This run uses the IHP SG13G2 PDK with a modified .lib file. The gates' delay, capacitance and power values were changed, so the results differ from those of the original IHP SG13G2. The other PDK files (.lef, .gds, wire RC) are unchanged.

## src/rtl/midi_pkg.sv

```systemverilog
// -----------------------------------------------------------------------------
// midi_pkg
// Shared definitions for the MIDI message parser:
//   - state_t        : parser state encoding
//   - status bytes   : named constants for the status values the parser
//                      treats specially
//   - status_data_len: number of data bytes that follow a status byte
// -----------------------------------------------------------------------------
package midi_pkg;

  typedef enum logic [1:0] {
    IDLE    = 2'd0,
    WAIT_D1 = 2'd1,
    WAIT_D2 = 2'd2,
    SYSEX   = 2'd3
  } state_t;

  localparam logic [7:0] NOTE_OFF    = 8'h80;
  localparam logic [7:0] NOTE_ON     = 8'h90;
  localparam logic [7:0] SYSEX_START = 8'hF0;
  localparam logic [7:0] SYSEX_END   = 8'hF7;
  localparam logic [7:0] TUNE_REQ    = 8'hF6;
  localparam logic [7:0] RT_MIN      = 8'hF8;

  // Data bytes expected after a status byte. 0 for statuses that carry no
  // data or are not message starts (F0, F4..FF, data bytes).
  function automatic logic [1:0] status_data_len(input logic [7:0] status);
    logic [1:0] len;
    len = 2'd0;
    if (status[7:4] == 4'hC || status[7:4] == 4'hD) begin
      len = 2'd1;
    end else if (status[7:4] >= 4'h8 && status[7:4] <= 4'hE) begin
      len = 2'd2;
    end else begin
      case (status)
        8'hF1, 8'hF3: len = 2'd1;
        8'hF2:        len = 2'd2;
        default:      len = 2'd0;
      endcase
    end
    return len;
  endfunction

endpackage

```

## src/rtl/midi_status_decode.sv

```systemverilog
// -----------------------------------------------------------------------------
// midi_status_decode
// Combinational classifier for one received byte.
// Ports:
//   status_byte   in  8  byte to classify
//   is_channel    out 1  80..EF (channel voice/mode message)
//   is_sys_common out 1  F1..F7
//   is_realtime   out 1  F8..FF
//   data_len      out 2  data bytes that follow this status
// -----------------------------------------------------------------------------
module midi_status_decode
  import midi_pkg::*;
(
  input  logic [7:0] status_byte,
  output logic       is_channel,
  output logic       is_sys_common,
  output logic       is_realtime,
  output logic [1:0] data_len
);

  assign is_channel    = status_byte[7] && (status_byte[7:4] != 4'hF);
  assign is_sys_common = (status_byte[7:3] == 5'b11110) && (status_byte[2:0] != 3'd0);
  assign is_realtime   = (status_byte >= RT_MIN);
  assign data_len      = status_data_len(status_byte);

endmodule

```

## src/rtl/midi_msg_parser.sv

```systemverilog
// -----------------------------------------------------------------------------
// midi_msg_parser
// Assembles the receiver's byte stream into complete MIDI messages with
// running status, real-time pass-through, SysEx swallowing and an optional
// channel filter. Outputs are registered one cycle after the accepted byte.
// Ports:
//   sys_clk      in  1       system clock
//   rst          in  1       synchronous active-high reset
//   byte_in      in  BYTE_W  received byte
//   byte_is_cmd  in  1       byte_in[7] from the receiver (status byte)
//   byte_strobe  in  1       new-byte level; accepted on its rising edge
//   msg_valid    out 1       pulse: msg_status/data1/data2 hold a message
//   msg_status   out 8       message status byte
//   msg_data1    out 7       first data byte (0 if unused)
//   msg_data2    out 7       second data byte (0 if unused)
//   rt_valid     out 1       pulse: rt_byte holds a real-time byte
//   rt_byte      out 8       real-time byte F8..FF
//   sysex_active out 1       high while inside a SysEx block
//   err_strobe   out 1       pulse on a protocol error
// -----------------------------------------------------------------------------
module midi_msg_parser
  import midi_pkg::*;
#(
  parameter int         BYTE_W           = 8,
  parameter bit         OMNI             = 1'b1,
  parameter logic [3:0] CHANNEL          = 4'd0,
  parameter bit         NOTEON_V0_TO_OFF = 1'b1
) (
  input  logic              sys_clk,
  input  logic              rst,
  input  logic [BYTE_W-1:0] byte_in,
  input  logic              byte_is_cmd,
  input  logic              byte_strobe,
  output logic              msg_valid,
  output logic [7:0]        msg_status,
  output logic [6:0]        msg_data1,
  output logic [6:0]        msg_data2,
  output logic              rt_valid,
  output logic [7:0]        rt_byte,
  output logic              sysex_active,
  output logic              err_strobe
);

  logic [7:0] w_byte;
  logic       w_is_channel;
  logic       w_is_sys_common;
  logic       w_is_realtime;
  logic [1:0] w_len;

  assign w_byte = byte_in[7:0];

  midi_status_decode u_decode (
    .status_byte   (w_byte),
    .is_channel    (w_is_channel),
    .is_sys_common (w_is_sys_common),
    .is_realtime   (w_is_realtime),
    .data_len      (w_len)
  );

  // Parser state
  logic       r_strobe_q;
  state_t     r_state,   w_state_nxt;
  logic [7:0] r_status,  w_status_nxt;   // running status, 0 = none
  logic [6:0] r_data1,   w_data1_nxt;
  logic       r_partial, w_partial_nxt;  // status seen, no message completed yet

  // Output registers
  logic       r_msg_valid;
  logic [7:0] r_msg_status;
  logic [6:0] r_msg_data1;
  logic [6:0] r_msg_data2;
  logic       r_rt_valid;
  logic [7:0] r_rt_byte;
  logic       r_err;

  // Combinational decisions for this cycle
  logic       w_accept;
  logic       w_emit;
  logic [7:0] w_emit_status;
  logic [6:0] w_emit_d1;
  logic [6:0] w_emit_d2;
  logic       w_err;
  logic       w_rt;
  logic [1:0] w_run_len;
  logic       w_run_is_sys;
  logic       w_pass;
  logic [7:0] w_out_status;

  assign w_accept     = byte_strobe && !r_strobe_q;
  assign w_run_len    = status_data_len(r_status);
  assign w_run_is_sys = (r_status[7:4] == 4'hF);

  always_comb begin
    // NOTE: every signal gets a default before any branch so no path leaves
    // it unassigned, which would otherwise infer a latch.
    w_state_nxt   = r_state;
    w_status_nxt  = r_status;
    w_data1_nxt   = r_data1;
    w_partial_nxt = r_partial;
    w_emit        = 1'b0;
    w_emit_status = r_status;
    w_emit_d1     = '0;
    w_emit_d2     = '0;
    w_err         = 1'b0;
    w_rt          = 1'b0;

    if (w_accept) begin
      if (byte_is_cmd && w_is_realtime) begin
        // Real-time bytes never disturb the message in progress.
        w_rt = 1'b1;
      end else if (byte_is_cmd) begin
        // Any other status abandons an unfinished message, then is processed
        // from a clean slate in this same cycle.
        w_err         = r_partial || (r_state == WAIT_D2);
        w_partial_nxt = 1'b0;
        w_status_nxt  = '0;
        w_state_nxt   = IDLE;
        if (w_is_channel) begin
          w_status_nxt  = w_byte;
          w_state_nxt   = WAIT_D1;
          w_partial_nxt = 1'b1;
        end else if (w_byte == SYSEX_START) begin
          w_state_nxt = SYSEX;
        end else if (w_byte == SYSEX_END) begin
          if (r_state != SYSEX) w_err = 1'b1;
        end else if (w_byte == TUNE_REQ) begin
          w_emit        = 1'b1;
          w_emit_status = TUNE_REQ;
        end else if (w_is_sys_common && (w_len != 2'd0)) begin
          w_status_nxt  = w_byte;
          w_state_nxt   = WAIT_D1;
          w_partial_nxt = 1'b1;
        end
        // F4/F5 fall through: running status cleared, back to IDLE.
      end else begin
        case (r_state)
          IDLE: w_err = 1'b1;
          WAIT_D1: begin
            if (w_run_len == 2'd1) begin
              w_emit        = 1'b1;
              w_emit_d1     = w_byte[6:0];
              w_partial_nxt = 1'b0;
              if (w_run_is_sys) begin
                w_status_nxt = '0;
                w_state_nxt  = IDLE;
              end
            end else begin
              w_data1_nxt = w_byte[6:0];
              w_state_nxt = WAIT_D2;
            end
          end
          WAIT_D2: begin
            w_emit        = 1'b1;
            w_emit_d1     = r_data1;
            w_emit_d2     = w_byte[6:0];
            w_partial_nxt = 1'b0;
            if (w_run_is_sys) begin
              w_status_nxt = '0;
              w_state_nxt  = IDLE;
            end else begin
              w_state_nxt = WAIT_D1;
            end
          end
          default: ;  // SYSEX payload is discarded silently
        endcase
      end
    end
  end

  // Channel filter and velocity-0 Note On rewrite on the emitted message.
  always_comb begin
    w_pass       = OMNI || (w_emit_status[7:4] == 4'hF) || (w_emit_status[3:0] == CHANNEL);
    w_out_status = w_emit_status;
    if (NOTEON_V0_TO_OFF && (w_emit_status[7:4] == NOTE_ON[7:4]) && (w_emit_d2 == 7'd0)) begin
      w_out_status = {NOTE_OFF[7:4], w_emit_status[3:0]};
    end
  end

  always_ff @(posedge sys_clk) begin
    if (rst) begin
      // Starting high means a strobe already asserted at reset release is
      // not mistaken for a rising edge.
      r_strobe_q   <= 1'b1;
      r_state      <= IDLE;
      r_status     <= '0;
      r_data1      <= '0;
      r_partial    <= 1'b0;
      r_msg_valid  <= 1'b0;
      r_msg_status <= '0;
      r_msg_data1  <= '0;
      r_msg_data2  <= '0;
      r_rt_valid   <= 1'b0;
      r_rt_byte    <= '0;
      r_err        <= 1'b0;
    end else begin
      // NOTE: non-blocking assignments so every register samples the values
      // from before this edge, independent of statement order.
      r_strobe_q  <= byte_strobe;
      r_state     <= w_state_nxt;
      r_status    <= w_status_nxt;
      r_data1     <= w_data1_nxt;
      r_partial   <= w_partial_nxt;
      r_msg_valid <= w_emit && w_pass;
      r_rt_valid  <= w_rt;
      r_err       <= w_err;
      if (w_emit && w_pass) begin
        r_msg_status <= w_out_status;
        r_msg_data1  <= w_emit_d1;
        r_msg_data2  <= w_emit_d2;
      end
      if (w_rt) r_rt_byte <= w_byte;
    end
  end

  assign msg_valid    = r_msg_valid;
  assign msg_status   = r_msg_status;
  assign msg_data1    = r_msg_data1;
  assign msg_data2    = r_msg_data2;
  assign rt_valid     = r_rt_valid;
  assign rt_byte      = r_rt_byte;
  assign err_strobe   = r_err;
  assign sysex_active = (r_state == SYSEX);

endmodule
```

## config.mk

```make
export PLATFORM = ihp-sg13g2
export DESIGN_NAME = midi_msg_parser
export DESIGN_NICKNAME = d
export VERILOG_FILES = /design/src/rtl/midi_pkg.sv /design/src/rtl/midi_status_decode.sv /design/src/rtl/midi_msg_parser.sv
export SDC_FILE = /design/constraint.sdc
export NUM_CORES = 1
export LEC_CHECK = 0
export ABC_AREA = 1
export BUFFER_PORTS_ARGS = -buffer_cell sg13g2_buf_2
export CAP_MARGIN = 0
export CORE_ASPECT_RATIO = 0.6
export CORE_MARGIN = 20
export CORE_UTILIZATION = 30
export CTS_CLUSTER_SIZE = 7
export DETAILED_ROUTE_END_ITERATION = 12
export LIB_FILES = /design/modified/sg13g2_stdcell_typ_1p20V_25C.lib
export SLEW_MARGIN = 15
export SYNTH_ARGS = -nofsm -noshare
export SYNTH_HDL_FRONTEND = slang
export SYNTH_SLANG_ARGS = --single-unit
```

## constraint.sdc

```tcl
create_clock -name sys_clk -period 2.1 [get_ports sys_clk]
set_clock_uncertainty 0.05 [all_clocks]
set_input_delay 0.315 -clock sys_clk [delete_from_list [all_inputs] [get_ports sys_clk]]
set_output_delay 0.315 -clock sys_clk [all_outputs]
set_load 0.02 [all_outputs]
```

## ihp-sg13g2_excerpts/config.mk

```make
# Excerpt of ihp-sg13g2/config.mk
# The design's config.mk overrides what is set with ?=.
export DONT_USE_CELLS += \
sg13g2_lgcp_1 \
sg13g2_sighold \
sg13g2_slgcp_1 \
sg13g2_dfrbp_2
export CORE_MARGIN ?= 17.5
export PLACE_DENSITY ?= 0.65
export MIN_ROUTING_LAYER    ?= Metal2
export MAX_ROUTING_LAYER    ?= Metal5
```

## ihp-sg13g2_excerpts/tech.lef

```lef
# Excerpt of ihp-sg13g2/lef/sg13g2_tech.lef
LAYER Metal2
  TYPE ROUTING ;
  DIRECTION VERTICAL ;
  PITCH 0.48 ;
  WIDTH 0.20 ;
END Metal2
LAYER Metal3
  TYPE ROUTING ;
  DIRECTION HORIZONTAL ;
  PITCH 0.42 ;
  WIDTH 0.20 ;
END Metal3
LAYER Metal4
  TYPE ROUTING ;
  DIRECTION VERTICAL ;
  PITCH 0.48 ;
  WIDTH 0.20 ;
END Metal4
LAYER Metal5
  TYPE ROUTING ;
  DIRECTION HORIZONTAL ;
  PITCH 0.42 ;
  WIDTH 0.20 ;
END Metal5
# Excerpt of ihp-sg13g2/lef/sg13g2_stdcell.lef
SITE CoreSite
  CLASS CORE ;
  SIZE 0.48 BY 3.78 ;
END CoreSite
```

## ihp-sg13g2_excerpts/setRC.tcl

```tcl
# Excerpt of ihp-sg13g2/setRC.tcl
# Resistance in kohm and capacitance in pF, per um of wire. Final timing uses extracted values instead.
set_layer_rc -layer Metal2 -resistance 2.53519E-03 -capacitance 1.69121E-04
set_layer_rc -layer Metal3 -resistance 1.54329E-03 -capacitance 1.82832E-04
set_layer_rc -layer Metal4 -resistance 6.31424E-04 -capacitance 1.66454E-04
set_layer_rc -layer Metal5 -resistance 6.84051E-04 -capacitance 8.57431E-05
set_wire_rc -signal -resistance 2.07259E-03 -capacitance 1.73072E-04
set_wire_rc -clock -resistance 2.48603E-03 -capacitance 1.44812E-04
```

## ihp-sg13g2_excerpts/modified/cells.lib

```liberty
/* modified .lib: these are not the original PDK's values */
/* An excerpt, not the whole library; the values are the modified ones that the flow read. Cells:
   for some kinds of gate, the type with the most total area after synthesis of run 1. Some cells of
   the worst setup path after synthesis of run 1 are included. Some of that path's arcs have their
   delay table, with only the index points near the path's slews and loads. The other tables are
   samples, cut to their first index points. Everything else is left out. */
/* /design/modified/sg13g2_stdcell_typ_1p20V_25C.lib (modified) */
library (sg13g2_stdcell_typ_1p20V_25C) {
  delay_model : table_lookup;
  capacitive_load_unit (1,pf);
  leakage_power_unit : "1pW";
  time_unit : "1ns";
  voltage_unit : "1V";
  input_threshold_pct_fall : 50;
  input_threshold_pct_rise : 50;
  nom_voltage : 1.2;
  output_threshold_pct_fall : 50;
  output_threshold_pct_rise : 50;
  slew_lower_threshold_pct_fall : 20;
  slew_lower_threshold_pct_rise : 20;
  slew_upper_threshold_pct_fall : 80;
  slew_upper_threshold_pct_rise : 80;
  power_lut_template (POWER_7x7ds1) {
    variable_1 : input_transition_time;
    variable_2 : total_output_net_capacitance;
  }
  lu_table_template (TIMING_DELAY_7x7ds1) {
    variable_1 : input_net_transition;
    variable_2 : total_output_net_capacitance;
  }
  power_lut_template (passive_POWER_7x1ds1) {
    variable_1 : input_transition_time;
  }
  cell (sg13g2_a21oi_1) {
    area : 9.072;
    cell_leakage_power : 113.332;
    pin (Y) {
      direction : "output";
      function : "!((A1*A2)+B1)";
      max_capacitance : 0.3;
      timing () {
        related_pin : "A1";
        timing_sense : negative_unate;
        timing_type : combinational;
        cell_rise (TIMING_DELAY_7x7ds1) {
          index_1 ("0.0186, 0.0966");
          index_2 ("0.001, 0.0234, 0.039");
          values ( \
            "0.073649, 0.280564, 0.421916", \
            "0.114057, 0.331524, 0.473542" \
          );
        }
      }
    }
    pin (A1) {
      direction : "input";
      capacitance : 0.00304406;
    }
    pin (A2) {
      direction : "input";
      capacitance : 0.00307998;
    }
    pin (B1) {
      direction : "input";
      capacitance : 0.00290707;
    }
  }
  cell (sg13g2_buf_1) {
    area : 7.2576;
    cell_leakage_power : 71.7061;
    pin (X) {
      direction : "output";
      function : "A";
      max_capacitance : 0.3;
      timing () {
        related_pin : "A";
        timing_sense : positive_unate;
        timing_type : combinational;
        cell_rise (TIMING_DELAY_7x7ds1) {
          index_1 ("0.0186, 0.0966, 0.174");
          index_2 ("0.001, 0.0234");
          values ( \
            "0.055168, 0.128", \
            "0.0921015, 0.165643", \
            "0.115205, 0.189565" \
          );
        }
      }
    }
    pin (A) {
      direction : "input";
      capacitance : 0.00217285;
    }
  }
  cell (sg13g2_dfrbpq_1) {
    area : 48.9888;
    cell_leakage_power : 495.201;
    pin (Q) {
      direction : "output";
      function : "IQ";
      max_capacitance : 0.3;
      timing () {
        related_pin : "CLK";
        timing_sense : non_unate;
        timing_type : rising_edge;
        cell_rise (TIMING_DELAY_7x7ds1) {
          index_1 ("0.0186, 0.0966");
          index_2 ("0.001, 0.0234, 0.039");
          values ( \
            "0.186011, 0.263652, 0.315198", \
            "0.230721, 0.309045, 0.360729" \
          );
        }
      }
    }
    pin (CLK) {
      direction : "input";
      capacitance : 0.00321283;
      internal_power () {
        rise_power (passive_POWER_7x1ds1) {
          index_1 ("0.0186, 0.0966, 0.174");
          values ( \
            "0.0196633, 0.0189757, 0.0190227" \
          );
        }
      }
    }
    pin (D) {
      direction : "input";
      capacitance : 0.00164676;
    }
    pin (RESET_B) {
      direction : "input";
      capacitance : 0.00590053;
    }
    ff (IQ,IQN) {
      clear : "RESET_B'";
      clocked_on : "CLK";
      next_state : "D";
    }
  }
  cell (sg13g2_inv_1) {
    area : 5.4432;
    cell_leakage_power : 42.2121;
    pin (Y) {
      direction : "output";
      function : "!(A)";
      max_capacitance : 0.3;
      internal_power () {
        related_pin : "A";
        rise_power (POWER_7x7ds1) {
          index_1 ("0.0186, 0.0966");
          index_2 ("0.001, 0.0234");
          values ( \
            "0.00167021, 0.00214778", \
            "0.00166971, 0.00188194" \
          );
        }
      }
    }
    pin (A) {
      direction : "input";
      capacitance : 0.00324022;
    }
  }
  cell (sg13g2_inv_2) {
    area : 7.2576;
    pin (Y) {
      direction : "output";
      function : "!(A)";
      max_capacitance : 0.6;
      timing () {
        related_pin : "A";
        timing_sense : negative_unate;
        timing_type : combinational;
        cell_fall (TIMING_DELAY_7x7ds1) {
          index_1 ("0.0186, 0.0966");
          index_2 ("0.001, 0.0468, 0.078");
          values ( \
            "0.0335674, 0.139034, 0.205943", \
            "0.0663831, 0.227463, 0.300778" \
          );
        }
      }
    }
    pin (A) {
      direction : "input";
      capacitance : 0.00641261;
    }
  }
  cell (sg13g2_inv_8) {
    area : 18.144;
    pin (Y) {
      direction : "output";
      function : "!(A)";
      max_capacitance : 2.4;
      timing () {
        related_pin : "A";
        timing_sense : negative_unate;
        timing_type : combinational;
        cell_rise (TIMING_DELAY_7x7ds1) {
          index_1 ("0.0966, 0.174");
          index_2 ("0.001, 0.1872");
          values ( \
            "0.0582962, 0.246409", \
            "0.0710104, 0.311686" \
          );
        }
      }
    }
    pin (A) {
      direction : "input";
      capacitance : 0.0253693;
    }
  }
  cell (sg13g2_nand2_1) {
    area : 7.2576;
    cell_leakage_power : 89.3702;
    pin (Y) {
      direction : "output";
      function : "!(A*B)";
      max_capacitance : 0.3;
      timing () {
        related_pin : "A";
        timing_sense : negative_unate;
        timing_type : combinational;
        cell_rise (TIMING_DELAY_7x7ds1) {
          index_1 ("0.0186, 0.0966, 0.174");
          index_2 ("0.001, 0.0234, 0.039");
          values ( \
            "0.0465719, 0.178064, 0.266697", \
            "0.0895965, 0.265502, 0.357297", \
            "0.111068, 0.334781, 0.43754" \
          );
        }
      }
    }
    pin (A) {
      direction : "input";
      capacitance : 0.00352083;
    }
    pin (B) {
      direction : "input";
      capacitance : 0.00363331;
    }
  }
  cell (sg13g2_nor2_1) {
    area : 7.2576;
    cell_leakage_power : 51.4126;
    pin (Y) {
      direction : "output";
      function : "!(A+B)";
      max_capacitance : 0.3;
      timing () {
        related_pin : "B";
        timing_sense : negative_unate;
        timing_type : combinational;
        cell_fall (TIMING_DELAY_7x7ds1) {
          index_1 ("0.0966, 0.174, 0.3294");
          index_2 ("0.001, 0.0234, 0.039");
          values ( \
            "0.0475162, 0.131759, 0.17291", \
            "0.059998, 0.169573, 0.218007", \
            "0.0757561, 0.226115, 0.288537" \
          );
        }
      }
      internal_power () {
        related_pin : "B";
        rise_power (POWER_7x7ds1) {
          index_1 ("0.0186, 0.0966");
          index_2 ("0.001, 0.0234");
          values ( \
            "0.00221144, 0.00262507", \
            "0.00212886, 0.0023743" \
          );
        }
      }
    }
    pin (A) {
      direction : "input";
      capacitance : 0.00322312;
    }
    pin (B) {
      direction : "input";
      capacitance : 0.0030942;
    }
  }
  cell (sg13g2_nor2_2) {
    area : 10.8864;
    pin (Y) {
      direction : "output";
      function : "!(A+B)";
      max_capacitance : 0.3;
      timing () {
        related_pin : "B";
        timing_sense : negative_unate;
        timing_type : combinational;
        cell_fall (TIMING_DELAY_7x7ds1) {
          index_1 ("0.174, 0.3294");
          index_2 ("0.039, 0.0648, 0.108");
          values ( \
            "0.155654, 0.198398, 0.259853", \
            "0.2074, 0.263782, 0.339769" \
          );
        }
      }
    }
    pin (A) {
      direction : "input";
      capacitance : 0.00615152;
    }
    pin (B) {
      direction : "input";
      capacitance : 0.00594058;
    }
  }
  cell (sg13g2_nor2b_1) {
    area : 9.072;
    pin (Y) {
      direction : "output";
      function : "!(A+!B_N)";
      max_capacitance : 0.3;
      timing () {
        related_pin : "B_N";
        timing_sense : positive_unate;
        timing_type : combinational;
        cell_rise (TIMING_DELAY_7x7ds1) {
          index_1 ("0.0186, 0.0966");
          index_2 ("0.001, 0.0234");
          values ( \
            "0.0790797, 0.223519", \
            "0.115972, 0.260684" \
          );
        }
      }
    }
    pin (A) {
      direction : "input";
      capacitance : 0.00309889;
    }
    pin (B_N) {
      direction : "input";
      capacitance : 0.00240189;
    }
  }
  cell (sg13g2_nor3_2) {
    area : 16.3296;
    pin (Y) {
      direction : "output";
      function : "!(A+B+C)";
      max_capacitance : 0.6;
      timing () {
        related_pin : "B";
        timing_sense : negative_unate;
        timing_type : combinational;
        cell_rise (TIMING_DELAY_7x7ds1) {
          index_1 ("0.0186, 0.0966, 0.174");
          index_2 ("0.001, 0.0468, 0.078");
          values ( \
            "0.0711673, 0.296335, 0.44731", \
            "0.098168, 0.328337, 0.479908", \
            "0.114186, 0.357143, 0.509003" \
          );
        }
      }
    }
    pin (A) {
      direction : "input";
      capacitance : 0.00610527;
    }
    pin (B) {
      direction : "input";
      capacitance : 0.00609691;
    }
    pin (C) {
      direction : "input";
      capacitance : 0.00590616;
    }
  }
  cell (sg13g2_tiehi) {
    area : 7.2576;
    cell_leakage_power : 44.7109;
    pin (L_HI) {
      direction : "output";
      function : "1";
    }
  }
}
```

Results with the modified .lib:
* Cells and area after synthesis of run 1, for the excerpt's cell types
Instances and area:
- dfrbpq_1 | count 52, total area 2547.4 sq um
- nor2_1 | count 125, total area 907.2 sq um
- nor2b_1 | count 24, total area 217.7 sq um
- inv_1 | count 31, total area 168.7 sq um
- a21oi_1 | count 15, total area 136.1 sq um
- nand2_1 | count 15, total area 108.9 sq um
- nor3_2 | count 5, total area 81.6 sq um
- buf_1 | count 9, total area 65.3 sq um
- nor2_2 | count 6, total area 65.3 sq um
- inv_2 | count 5, total area 36.3 sq um
- inv_8 | count 1, total area 18.1 sq um
- tiehi | count 1, total area 7.3 sq um
- types not in the excerpt (7) | count 56, total area 544.1 sq um
- all cells | count 345, total area 4904.1 sq um

* Worst setup path after synthesis of run 1, arc by arc
No wires, ideal clock.
Launch: path kind register to register, clock arrival at the launching flip-flop 0.0000 ns
Arc by arc:
- dfrbpq_1 | pins CLK -> Q, transitions rise -> rise, slew at the input 0.0000 ns, load capacitance 0.0222 pF, cell delay 0.2487 ns
- inv_4 | pins A -> Y, transitions rise -> fall, slew at the input 0.1173 ns, load capacitance 0.0120 pF, cell delay 0.0876 ns
- nor2_2 | pins B -> Y, transitions fall -> rise, slew at the input 0.0606 ns, load capacitance 0.0097 pF, cell delay 0.0787 ns
- inv_2 | pins A -> Y, transitions rise -> fall, slew at the input 0.0709 ns, load capacitance 0.0091 pF, cell delay 0.0808 ns
- nor3_2 | pins B -> Y, transitions fall -> rise, slew at the input 0.0563 ns, load capacitance 0.0274 pF, cell delay 0.2153 ns
- nor2_1 | pins B -> Y, transitions rise -> fall, slew at the input 0.2306 ns, load capacitance 0.0058 pF, cell delay 0.0923 ns
- nor2_2 | pins B -> Y, transitions fall -> rise, slew at the input 0.0678 ns, load capacitance 0.0348 pF, cell delay 0.1701 ns
- nor2_2 | pins B -> Y, transitions rise -> fall, slew at the input 0.1852 ns, load capacitance 0.0494 pF, cell delay 0.1771 ns
- inv_8 | pins A -> Y, transitions fall -> rise, slew at the input 0.1330 ns, load capacitance 0.0278 pF, cell delay 0.0950 ns
- nor2b_1 | pins B_N -> Y, transitions rise -> rise, slew at the input 0.0782 ns, load capacitance 0.0032 pF, cell delay 0.1213 ns
- nor2b_1 | pins A -> Y, transitions rise -> fall, slew at the input 0.0533 ns, load capacitance 0.0017 pF, cell delay 0.0365 ns
At the end point: data arrival time 1.4033 ns, required time 1.9088 ns, slack 0.5054 ns

Results with the modified .lib:
==> summary.txt, run 1 <==
Status
  – Status: completed

Place
  – Estimated wirelength of the detail-placed design: 8590 um
  – Pre-CTS setup slack: about 0.17 ns
  – Port bufs: 45
  – Routability congestion estimate: between 0.5 and 0.6
  – Placed inst area: 0.00579 sq mm

Pwr
  – Clk pwr share: a little over a fifth
  – Pint: 0.00282 W
  – Net Switching: around 0.00032 W
  – Worst vdd ir: 4310 uV
  – P per Cell Area: between 500 and 600 mW/mm^2
  – Overall Power: roughly 0.0031 W
  – Net Sw Frac: 10.3%
  – Seq pwr share: 76.2%
  – Static Leak: roughly 470 nW
  – Combinational share of power: under 10%

Floorplanning
  – Initial Utilization: about a third
  – Num tapcells: 0
  – # rows: 25
  – Die Width: approximately 200 um
  – Full die area: 0.0285 sq mm
  – Die Ht: 139 um
  – Core area: between 0.015 and 0.02 sq mm
  – IO Pins: between 40 and 50

Clock network
  – TritonCTS clock tree: built
  – Clock transition at path regs: roughly 0.040 ns
  – Setup Buffers After CTS: 0
  – Clock sinks: 52
  – Clk buf depth: 2
  – Post-CTS Resized: 0
  – TritonCTS buffer count: 9
  – Clk root buf: buf_8
  – H-Tree Depth: 3
  – Worst-Skew Late Latency: about 0.2 ns
  – Cts hold-fix bufs: 0

Min path
  – Worst min path class: primary input to flop

Cells and area
  – Share of cells above drive strength 1: about 16%
  – Final #Nets: approximately 480
  – Fin area: 0.00602 sq mm
  – Layout area overhead: 22.8%
  – Diode count: 0

Routing
  – Drt pass-1 iters: 4
  – Initial DRC count: 73
  – Number of remaining DRC errors: 0
  – Routed via count: ~2400
  – Post-Route WL: approximately 10000 um
  – Final ANT Viol Nets: 0
  – Avg WL per Cell: around 22 um
  – Vias/cell: roughly 5.1

GRT
  – Antenna violations before repair: 0
  – Total grt overflow: 0
  – First-pass GRT wire length: 16600 um
  – Vias in the first global route: 2634
  – Largest net degree at the start of global routing: 9
  – GRT Overall Usage: just over 5%

STA
  – Worst Tran Pin Value: around 0.31 ns
  – Setup TNS: 0 ns
  – Final Max Tran Viols: 0
  – Hold Vio Cnt, Final: 0
  – Hold slack: ~0.24 ns
  – Max-fanout violation count: 0
  – RSZ-0062 raised after global routing: false
  – Minimum clock period: around 1.9 ns
  – Worst slew margin: a little under 90%
  – Final period util: about 93%
  – Setup violators final: 0
  – Worst Slack Setup Final: 0.154 ns
  – F_max: a little over 0.5 GHz

Logic synthesis
  – Avg Inst Size Synth: 14.2 sq um
  – #FFs+latches synth: 52
  – Synth top area share: between 50 and 60%
  – Mapped cell area: ~0.005 sq mm
  – Count leader, synth: nor2_1
  – Register area share after synthesis: 51.9%
  – Number of synthesis warnings: 1
  – Post-synth top cells: 125 x nor2_1, 52 x dfrbpq_1, 32 x nor3_1
  – Synth top area cells: dfrbpq_1 52%, nor2_1 18%, nor3_1 5.9%, nor2b_1 4.4%, inv_1 3.4%
  – Ys flop type: dfrbpq_1
  – Synth unique cells: 19
  – Syn Inst Count: between 300 and 400
  – Cell taking the most area after synthesis: dfrbpq_1

Critical path
  – CP arrival: about 1.9 ns
  – Req. time, crit path: 2.08 ns
  – Startpoint Class: flop
  – Critical path class: flop to flop
  – Worst-path fanout max: 8
  – Crit. End Element: flop

Run
  – MaxCap Viol Count: 0
flip-flops by register name, summed over array words and instances, names as in the netlist:
| signal | cells |
|---|---|
| r_status | 8 |
| msg_data1 | 7 |
| r_data1 | 7 |
| r_state | 2 |
| rt_byte | 8 |
| err_strobe | 1 |
| msg_status | 8 |
| r_strobe_q | 1 |
| msg_data2 | 7 |
| msg_valid | 1 |
| rt_valid | 1 |
| r_partial | 1 |
kinds of logic (layout without fill, tap and decap cells):
logic type | Yosys count | in the layout | share of synthesized area [%]
buf+inv | 51 | 124 | 6.88
simple gates | 219 | 219 | 36.7
flops | 52 | 52 | 51.9
other cells | 1 | 52 | 0.148
compound gates | 22 | 22 | 4.32
layout make-up:
type                       instances  area [sq um]
fill                            1043          9530
sequential                        52          2550
multi-input combinational        241          2010
timing repair buffer              72           608
tie                               52           377
inverter                          39           245
clock buffer                       9           212
clock inverter                     4          21.8
path summary, 6_finish.rpt:
| path | slack (ns) | startpoint | to | cells after the start |
|---|---|---|---|---|
| min reg2reg | 0.32 | msg_status[5] | msg_status[5] | 2 |
| min | 0.24 | rst | msg_status[2] | 2 |
| max | 0.15 | r_state[1] | r_status[3] | 10 |
| max reg2reg | 0.15 | r_state[1] | r_status[3] | 10 |
metrics by stage:
| stage | util, % | instances |
|---|---|---|
| CTS | 38.7 | 469 |
| detailed placement | 37.2 | 456 |
| finish | 38.7 | 469 |
| global route | 38.7 | 469 |
| floorplan | - | 396 |
| global placement | 37.2 | 456 |
power by group through the flow:
stage	combinational (W)	sequential [W]	clock (W)
floorplan	0.0000529	0.00242	0
global route	0.0000944	0.00239	0.000708
CTS	0.0000825	0.00239	0.000681
detailed placement	0.0000822	0.00242	0
finish	0.0000843	0.00239	0.000662
global placement	0.0000816	0.00242	0
metal layers:
metal	wire length [um]	GRT usage, %	up-vias	part of all wire, %
Metal2	4640	9.89	1033	44
Metal1	-	-	1321	-
Metal4	48	0	2	0.46
Metal3	5750	10.6	20	55
Metal5	4	0	-	0.038
layout by cell type, fill, tap and decap left out:
cell and instances:
a21oi_1 15, a22oi_1 7, buf_1 25, buf_2 47, buf_8 9, dfrbpq_1 52, inv_1 35, inv_2 5
inv_4 2, inv_8 1, nand2_1 15, nand2_2 1, nand3_1 1, nor2_1 125, nor2_2 6, nor2b_1 24
nor3_1 32, nor3_2 5, nor4_1 10, tiehi 52
critical path, stage by stage, from the launching register on:
cell and delay [ns]:
dfrbpq_1 0.27, inv_1 0.18, nor2_2 0.18, nor2_1 0.07
inv_1 0.10, nor2_1 0.07, nor3_2 0.15, inv_2 0.19
nor3_2 0.29, nor2_1 0.09, nor3_1 0.13
Note: power is estimated with default switching activity, not from simulation.
==> run 2, diff against run 1 <==
--- a/config.mk
+++ b/config.mk
@@ -10,10 +10,11 @@
 export CAP_MARGIN = 0
 export CORE_ASPECT_RATIO = 0.6
 export CORE_MARGIN = 20
-export CORE_UTILIZATION = 30
+export CORE_UTILIZATION = 57
 export CTS_CLUSTER_SIZE = 7
 export DETAILED_ROUTE_END_ITERATION = 12
 export LIB_FILES = /design/modified/sg13g2_stdcell_typ_1p20V_25C.lib
+export PLACE_DENSITY = 0.82
 export SLEW_MARGIN = 15
 export SYNTH_ARGS = -nofsm -noshare
 export SYNTH_HDL_FRONTEND = slang
Results with the modified .lib:
==> summary.txt, run 2 (synthesis gave the netlist of run 1 again) <==
Critical path
  – Req. time, crit path: 2.18 ns (was 2.08 ns)
  – Worst-path fanout max: 8 (unchanged)
  – CP peak stage delay: 0.26 ns (was 0.29 ns)
  – Worst path most repeated cell: nor2b_1 (was nor2_1)
  – Critical Path Slowest Stage Cell: dfrbpq_1 (was nor3_2)
  – Startpoint Class: flop (unchanged)
  – Crit path cell chain: inv_1, nor2_2, buf_1, inv_1, nor3_1, nor2_1, nand2_1, nor3_1, nor2b_1, nor2b_1, nor2b_1 (was inv_1, nor2_2, nor2_1, inv_1, nor2_1, nor3_2, inv_2, nor3_2, nor2_1, nor3_1)
  – CP top delay family: simple AND/OR/NAND/NOR gates (unchanged)
  – CP arrival: 1.87 ns (was 1.93 ns)
  – Crit. End Element: flop (unchanged)
  – Critical path class: flop to flop (unchanged)
  – WP buf/inv: 3 (unchanged)

GRT
  – GRT Overall Usage: 7.25% (was 5.15%)
  – Vias in the first global route: 2537 (was 2634)
  – Total grt overflow: 0 (unchanged)
  – Antenna violations before repair: 0 (unchanged)
  – First-pass GRT wire length: 14800 um (was 16600 um)
  – Largest net degree at the start of global routing: 9 (unchanged)

Routing
  – Final ANT Viol Nets: 0 (unchanged)
  – Initial DRC count: 94 (was 73)
  – Number of remaining DRC errors: 0 (unchanged)
  – Post-Route WL: 8990 um (was 10500 um)
  – Routed via count: 2336 (was 2376)
  – Avg WL per Cell: 19.3 um (was 22.3 um)
  – Vias/cell: 5.01 (was 5.07)
  – Drt pass-1 iters: 4 (unchanged)

Clock network
  – TritonCTS clock tree: built (unchanged)
  – Clock transition at path regs: 0.06 ns (was 0.04 ns)
  – Clk buf depth: 2 (unchanged)
  – H-Tree Depth: 3 (unchanged)
  – Worst-Skew Late Latency: 0.27 ns (was 0.20 ns)
  – Post-CTS Resized: 0 (unchanged)
  – TritonCTS buffer count: 9 (unchanged)
  – Clk root buf: buf_4 (was buf_8)
  – Clock sinks: 52 (unchanged)
  – Cts hold-fix bufs: 0 (unchanged)
  – Setup Buffers After CTS: 0 (unchanged)

Pwr
  – Worst vdd ir: 7650 uV (was 4310 uV)
  – Static Leak: 120 nW (was 469 nW)
  – P per Cell Area: 489 mW/mm^2 (was 521 mW/mm^2)

STA
  – F_max: 0.560 GHz (was 0.514 GHz)
  – Minimum clock period: 1.79 ns (was 1.95 ns)
  – Worst slew margin: 88.5% (was 87.7%)
  – Worst Slack Setup Final: 0.313 ns (was 0.154 ns)
  – Setup TNS: 0 ns (unchanged)
  – Hold Vio Cnt, Final: 0 (unchanged)
  – Final period util: 85.1% (was 92.7%)
  – RSZ-0062 raised after global routing: false (unchanged)
  – Final Max Tran Viols: 0 (unchanged)
  – Max-fanout violation count: 0 (unchanged)
  – Setup violators final: 0 (unchanged)
  – Worst Tran Pin Value: 0.288 ns (was 0.309 ns)

Place
  – Routability congestion estimate: 0.505 (was 0.511)
  – Pre-CTS setup slack: 0.138 ns (was 0.166 ns)
  – Estimated wirelength of the detail-placed design: 7340 um (was 8590 um)
  – Port bufs: 45 (unchanged)

Floorplanning
  – Die Width: 160 um (was 205 um)
  – Full die area: 0.0179 sq mm (was 0.0285 sq mm)
  – Die Ht: 112 um (was 139 um)
  – Core area: 0.00813 sq mm (was 0.0156 sq mm)
  – # rows: 18 (was 25)
  – Initial Utilization: 60.3% (was 31.5%)
  – Num tapcells: 0 (unchanged)
  – IO Pins: 46 (unchanged)

Cells and area
  – Diode count: 0 (unchanged)
  – Layout area overhead: 20.6% (was 22.8%)
  – Share of cells above drive strength 1: 15.9% (was 16.2%)
  – Most common cell after layout, fill and taps aside: nor2_1 (unchanged)
  – Commonest cells after routing, fill and taps aside: 125 x nor2_1, 52 x dfrbpq_1, 52 x tiehi, 45 x buf_2, 35 x inv_1 (was 125 x nor2_1, 52 x dfrbpq_1, 52 x tiehi, 47 x buf_2, 35 x inv_1)
  – Final #Nets: 476 (was 479)

Run
  – MaxCap Viol Count: 0 (unchanged)

Min path
  – Worst min path class: primary input to flop (unchanged)

Status
  – Status: completed (unchanged)
-- run 2: changes by cell type in the layout (fill, tap and decap cells not counted) --
cell,change
buf_1,-1
buf_8,-9
buf_2,-2
buf_4,+9
-- run 2: worst paths after layout --
kind | startpoint | to | slack [ns] | cells past startpoint
setup / recovery | r_state[1] | msg_status[4] | 0.31 | 11
hold reg to reg | msg_status[3] | msg_status[3] | 0.33 | 2
setup reg to reg | r_state[1] | msg_status[4] | 0.31 | 11
hold / removal | rst | msg_status[6] | 0.17 | 2
-- run 2: power by group --
group / internal (W) / switching [W]
logic: 0.0000239 / 0.0000571
registers: 0.00238 / 0.00000225
clock network: 0.000204 / 0.000229
-- run 2: layout make-up --
class | count | area (sq um)
Sequential cell | 52 | 2550
Fill cell | 436 | 2220
Multi-Input combinational cell | 241 | 2010
Timing Repair Buffer | 69 | 582
Tie cell | 52 | 377
Inverter | 39 | 245
Clock buffer | 9 | 131
Clock inverter | 4 | 21.8
-- run 2: stage by stage --
stage	utilization [%]	instances	hold WS, ns	cell area (sq um)	total power (W)
final	72.8	466	0.171	5920	0.00289
after global placement	70.9	453	0.310	5760	0.00250
after global routing	72.8	466	0.145	5920	0.00295
after floorplan	-	396	0.295	5270	0.00247
after CTS	72.8	466	0.162	5920	0.00290
after detailed placement	70.9	453	0.316	5760	0.00250
-- run 2: metal layers --
metal / routed length [um] / vias up / global-route usage, %
Metal1: - / 1317 / -
Metal2: 4460 / 994 / 16.7
Metal3: 4400 / 25 / 12.8
Metal4: 125 / 0 / 0
Metal5: 0 / - / 0
==> run 3, diff against run 2 <==
--- a/config.mk
+++ b/config.mk
@@ -6,15 +6,15 @@
 export NUM_CORES = 1
 export LEC_CHECK = 0
 export ABC_AREA = 1
-export BUFFER_PORTS_ARGS = -buffer_cell sg13g2_buf_2
+export BUFFER_PORTS_ARGS = -buffer_cell sg13g2_buf_4
 export CAP_MARGIN = 0
 export CORE_ASPECT_RATIO = 0.6
 export CORE_MARGIN = 20
-export CORE_UTILIZATION = 57
+export CORE_UTILIZATION = 51
 export CTS_CLUSTER_SIZE = 7
 export DETAILED_ROUTE_END_ITERATION = 12
 export LIB_FILES = /design/modified/sg13g2_stdcell_typ_1p20V_25C.lib
-export PLACE_DENSITY = 0.82
+export PLACE_DENSITY = 0.77
 export SLEW_MARGIN = 15
 export SYNTH_ARGS = -nofsm -noshare
 export SYNTH_HDL_FRONTEND = slang
==> constraint.sdc (replaced) <==
create_clock -name sys_clk -period 1.5 [get_ports sys_clk]
set_clock_uncertainty 0.05 [all_clocks]
set_input_delay 0.225 -clock sys_clk [delete_from_list [all_inputs] [get_ports sys_clk]]
set_output_delay 0.225 -clock sys_clk [all_outputs]
set_load 0.02 [all_outputs]
Results with the modified .lib:
==> summary.txt, run 3 (synthesis gave the netlist of run 1 again) <==
STA
  – Worst Tran Pin Value: 0.246 ns (was 0.288 ns)
  – Max-fanout violation count: 0 (unchanged)
  – Final period util: 105% (was 85.1%)
  – Worst Slack Setup Final: -0.0771 ns (was 0.313 ns)
  – F_max: 0.634 GHz (was 0.560 GHz)
  – Setup violators final: 36 (was 0)
  – RSZ-0062 raised after global routing: true (was false)
  – Setup TNS: -1.49 ns (was 0 ns)
  – Hold Vio Cnt, Final: 0 (unchanged)
  – Hold slack: 0.0860 ns (was 0.171 ns)
  – Minimum clock period: 1.58 ns (was 1.79 ns)
  – Worst slew margin: 90.2% (was 88.5%)
  – Final Max Tran Viols: 0 (unchanged)

Floorplanning
  – # rows: 19 (was 18)
  – Full die area: 0.0193 sq mm (was 0.0179 sq mm)
  – Num tapcells: 0 (unchanged)
  – Core area: 0.00907 sq mm (was 0.00813 sq mm)
  – IO Pins: 46 (unchanged)
  – Initial Utilization: 54.1% (was 60.3%)
  – Die Ht: 116 um (was 112 um)
  – Die Width: 167 um (was 160 um)

Place
  – Routability congestion estimate: 0.533 (was 0.505)
  – Pre-CTS setup slack: -0.154 ns (was 0.138 ns)
  – Estimated wirelength of the detail-placed design: 7990 um (was 7340 um)
  – DP Cell Count: 510 (was 453)
  – Port bufs: 45 (unchanged)
  – Placed inst area: 0.00654 sq mm (was 0.00576 sq mm)

Critical path
  – Startpoint Class: flop (unchanged)
  – Worst-path fanout max: 8 (unchanged)
  – Crit. End Element: flop (unchanged)
  – Req. time, crit path: 1.57 ns (was 2.18 ns)
  – CP arrival: 1.65 ns (was 1.87 ns)
  – Critical path class: flop to flop (unchanged)

Clock network
  – Clk buf depth: 2 (unchanged)
  – Worst-Skew Late Latency: 0.26 ns (was 0.27 ns)
  – Clock transition at path regs: 0.06 ns (about the same)
  – H-Tree Depth: 3 (unchanged)
  – Clock sinks: 52 (unchanged)
  – TritonCTS buffer count: 9 (unchanged)
  – Clk root buf: buf_4 (unchanged)
  – TritonCTS clock tree: built (unchanged)

Cells and area
  – Final #Nets: 547 (was 476)
  – Share of cells above drive strength 1: 28.3% (was 15.9%)
  – Commonest cells after routing, fill and taps aside: 106 x nor2_1, 69 x buf_1, 60 x buf_4, 52 x tiehi, 50 x dfrbpq_1 (was 125 x nor2_1, 52 x dfrbpq_1, 52 x tiehi, 45 x buf_2, 35 x inv_1)
  – Fin area: 0.00716 sq mm (was 0.00592 sq mm)
  – Final cell count without fillers: 537 (was 466)
  – Diode count: 0 (unchanged)
  – Most common cell after layout, fill and taps aside: nor2_1 (unchanged)
  – Layout area overhead: 46.0% (was 20.6%)

GRT
  – GRT Overall Usage: 7.08% (was 7.25%)
  – Vias in the first global route: 2702 (was 2537)
  – Antenna violations before repair: 0 (unchanged)
  – Total grt overflow: 0 (unchanged)
  – First-pass GRT wire length: 16100 um (was 14800 um)
  – Largest net degree at the start of global routing: 9 (unchanged)

Pwr
  – Worst vdd ir: 10300 uV (was 7650 uV)
  – Static Leak: 124 nW (was 120 nW)
  – P per Cell Area: 573 mW/mm^2 (was 489 mW/mm^2)

Routing
  – Final ANT Viol Nets: 0 (unchanged)
  – Drt pass-1 iters: 4 (unchanged)
  – Post-Route WL: 10400 um (was 8990 um)
  – Initial DRC count: 91 (was 94)
  – Routed via count: 2710 (was 2336)
  – Vias/cell: 5.05 (was 5.01)
  – Wl on Metal2: 5400 um (was 4460 um)
  – WL Metal4: 282 um (was 125 um)
  – Routed length on Metal3: 4670 um (was 4400 um)
  – Avg WL per Cell: 19.3 um (about the same)
  – Number of remaining DRC errors: 0 (unchanged)

Status
  – Status: finished with violations (was completed)
  – Failing checks: setup timing

Min path
  – Worst min path class: primary input to flop (unchanged)

Run
  – MaxCap Viol Count: 0 (unchanged)
## run 3: metrics by stage
stage | util, % | total power [W]
2_1_floorplan | - | 0.00346
3_3_place_gp | 72.1 | 0.00353
3_5_place_dp | 72.1 | 0.00353
4_1_cts | 75.0 | 0.00409
5_1_grt | 79.0 | 0.00417
6_report | 79.0 | 0.00410
## run 3: worst max-delay path: stages (launching register included)
cell,delay [ns]
dfrbpq_2,0.27
inv_4,0.07
nor2_2,0.11
inv_4,0.09
buf_2,0.10
nor3_2,0.12
buf_2,0.13
buf_8,0.09
nor2b_2,0.15
nor2_2,0.07
nor2_1,0.06
nor2_1,0.05
nor2_1,0.06
## run 3: layer usage
layer   vias up  global-route usage, %  share of wire, %
Metal3       69                   12.1                45
Metal1     1462                      -                 -
Metal5        -                      0                 0
Metal4        0                      0               2.7
Metal2     1179                   16.7                52
## run 3: timing repair
action	in CTS	in global routing
hold buffers	0	0
pin swaps	7	6
endpoints found under the setup margin	32	40
setup buffers	9	5
gates resized for setup	12	59
## run 3: path summary, 6_finish.rpt
kind / cells past startpoint / from / slack (ns) / end
hold reg to reg: 2 / r_data1[6] / 0.33 / r_data1[6]
hold / removal: 2 / rst / 0.09 / msg_status[1]
setup / recovery: 12 / r_state[0] / -0.08 / r_state[0]
setup reg to reg: 12 / r_state[0] / -0.08 / r_state[0]
## run 3: area by class of cell
type                            instances  area, sq um
Clock buffer                            9          131
Clock inverter                          4         21.8
Fill cell                             402         1910
Inverter                               39          269
Multi-Input combinational cell        241         2260
Sequential cell                        52         2550
Tie cell                               52          377
Timing Repair Buffer                  140         1550
## run 3: where the power goes
part / internal (W) / switching (W)
sequential: 0.00333 / 0.00000268
combinational: 0.0000664 / 0.0000977
clock: 0.000286 / 0.000317
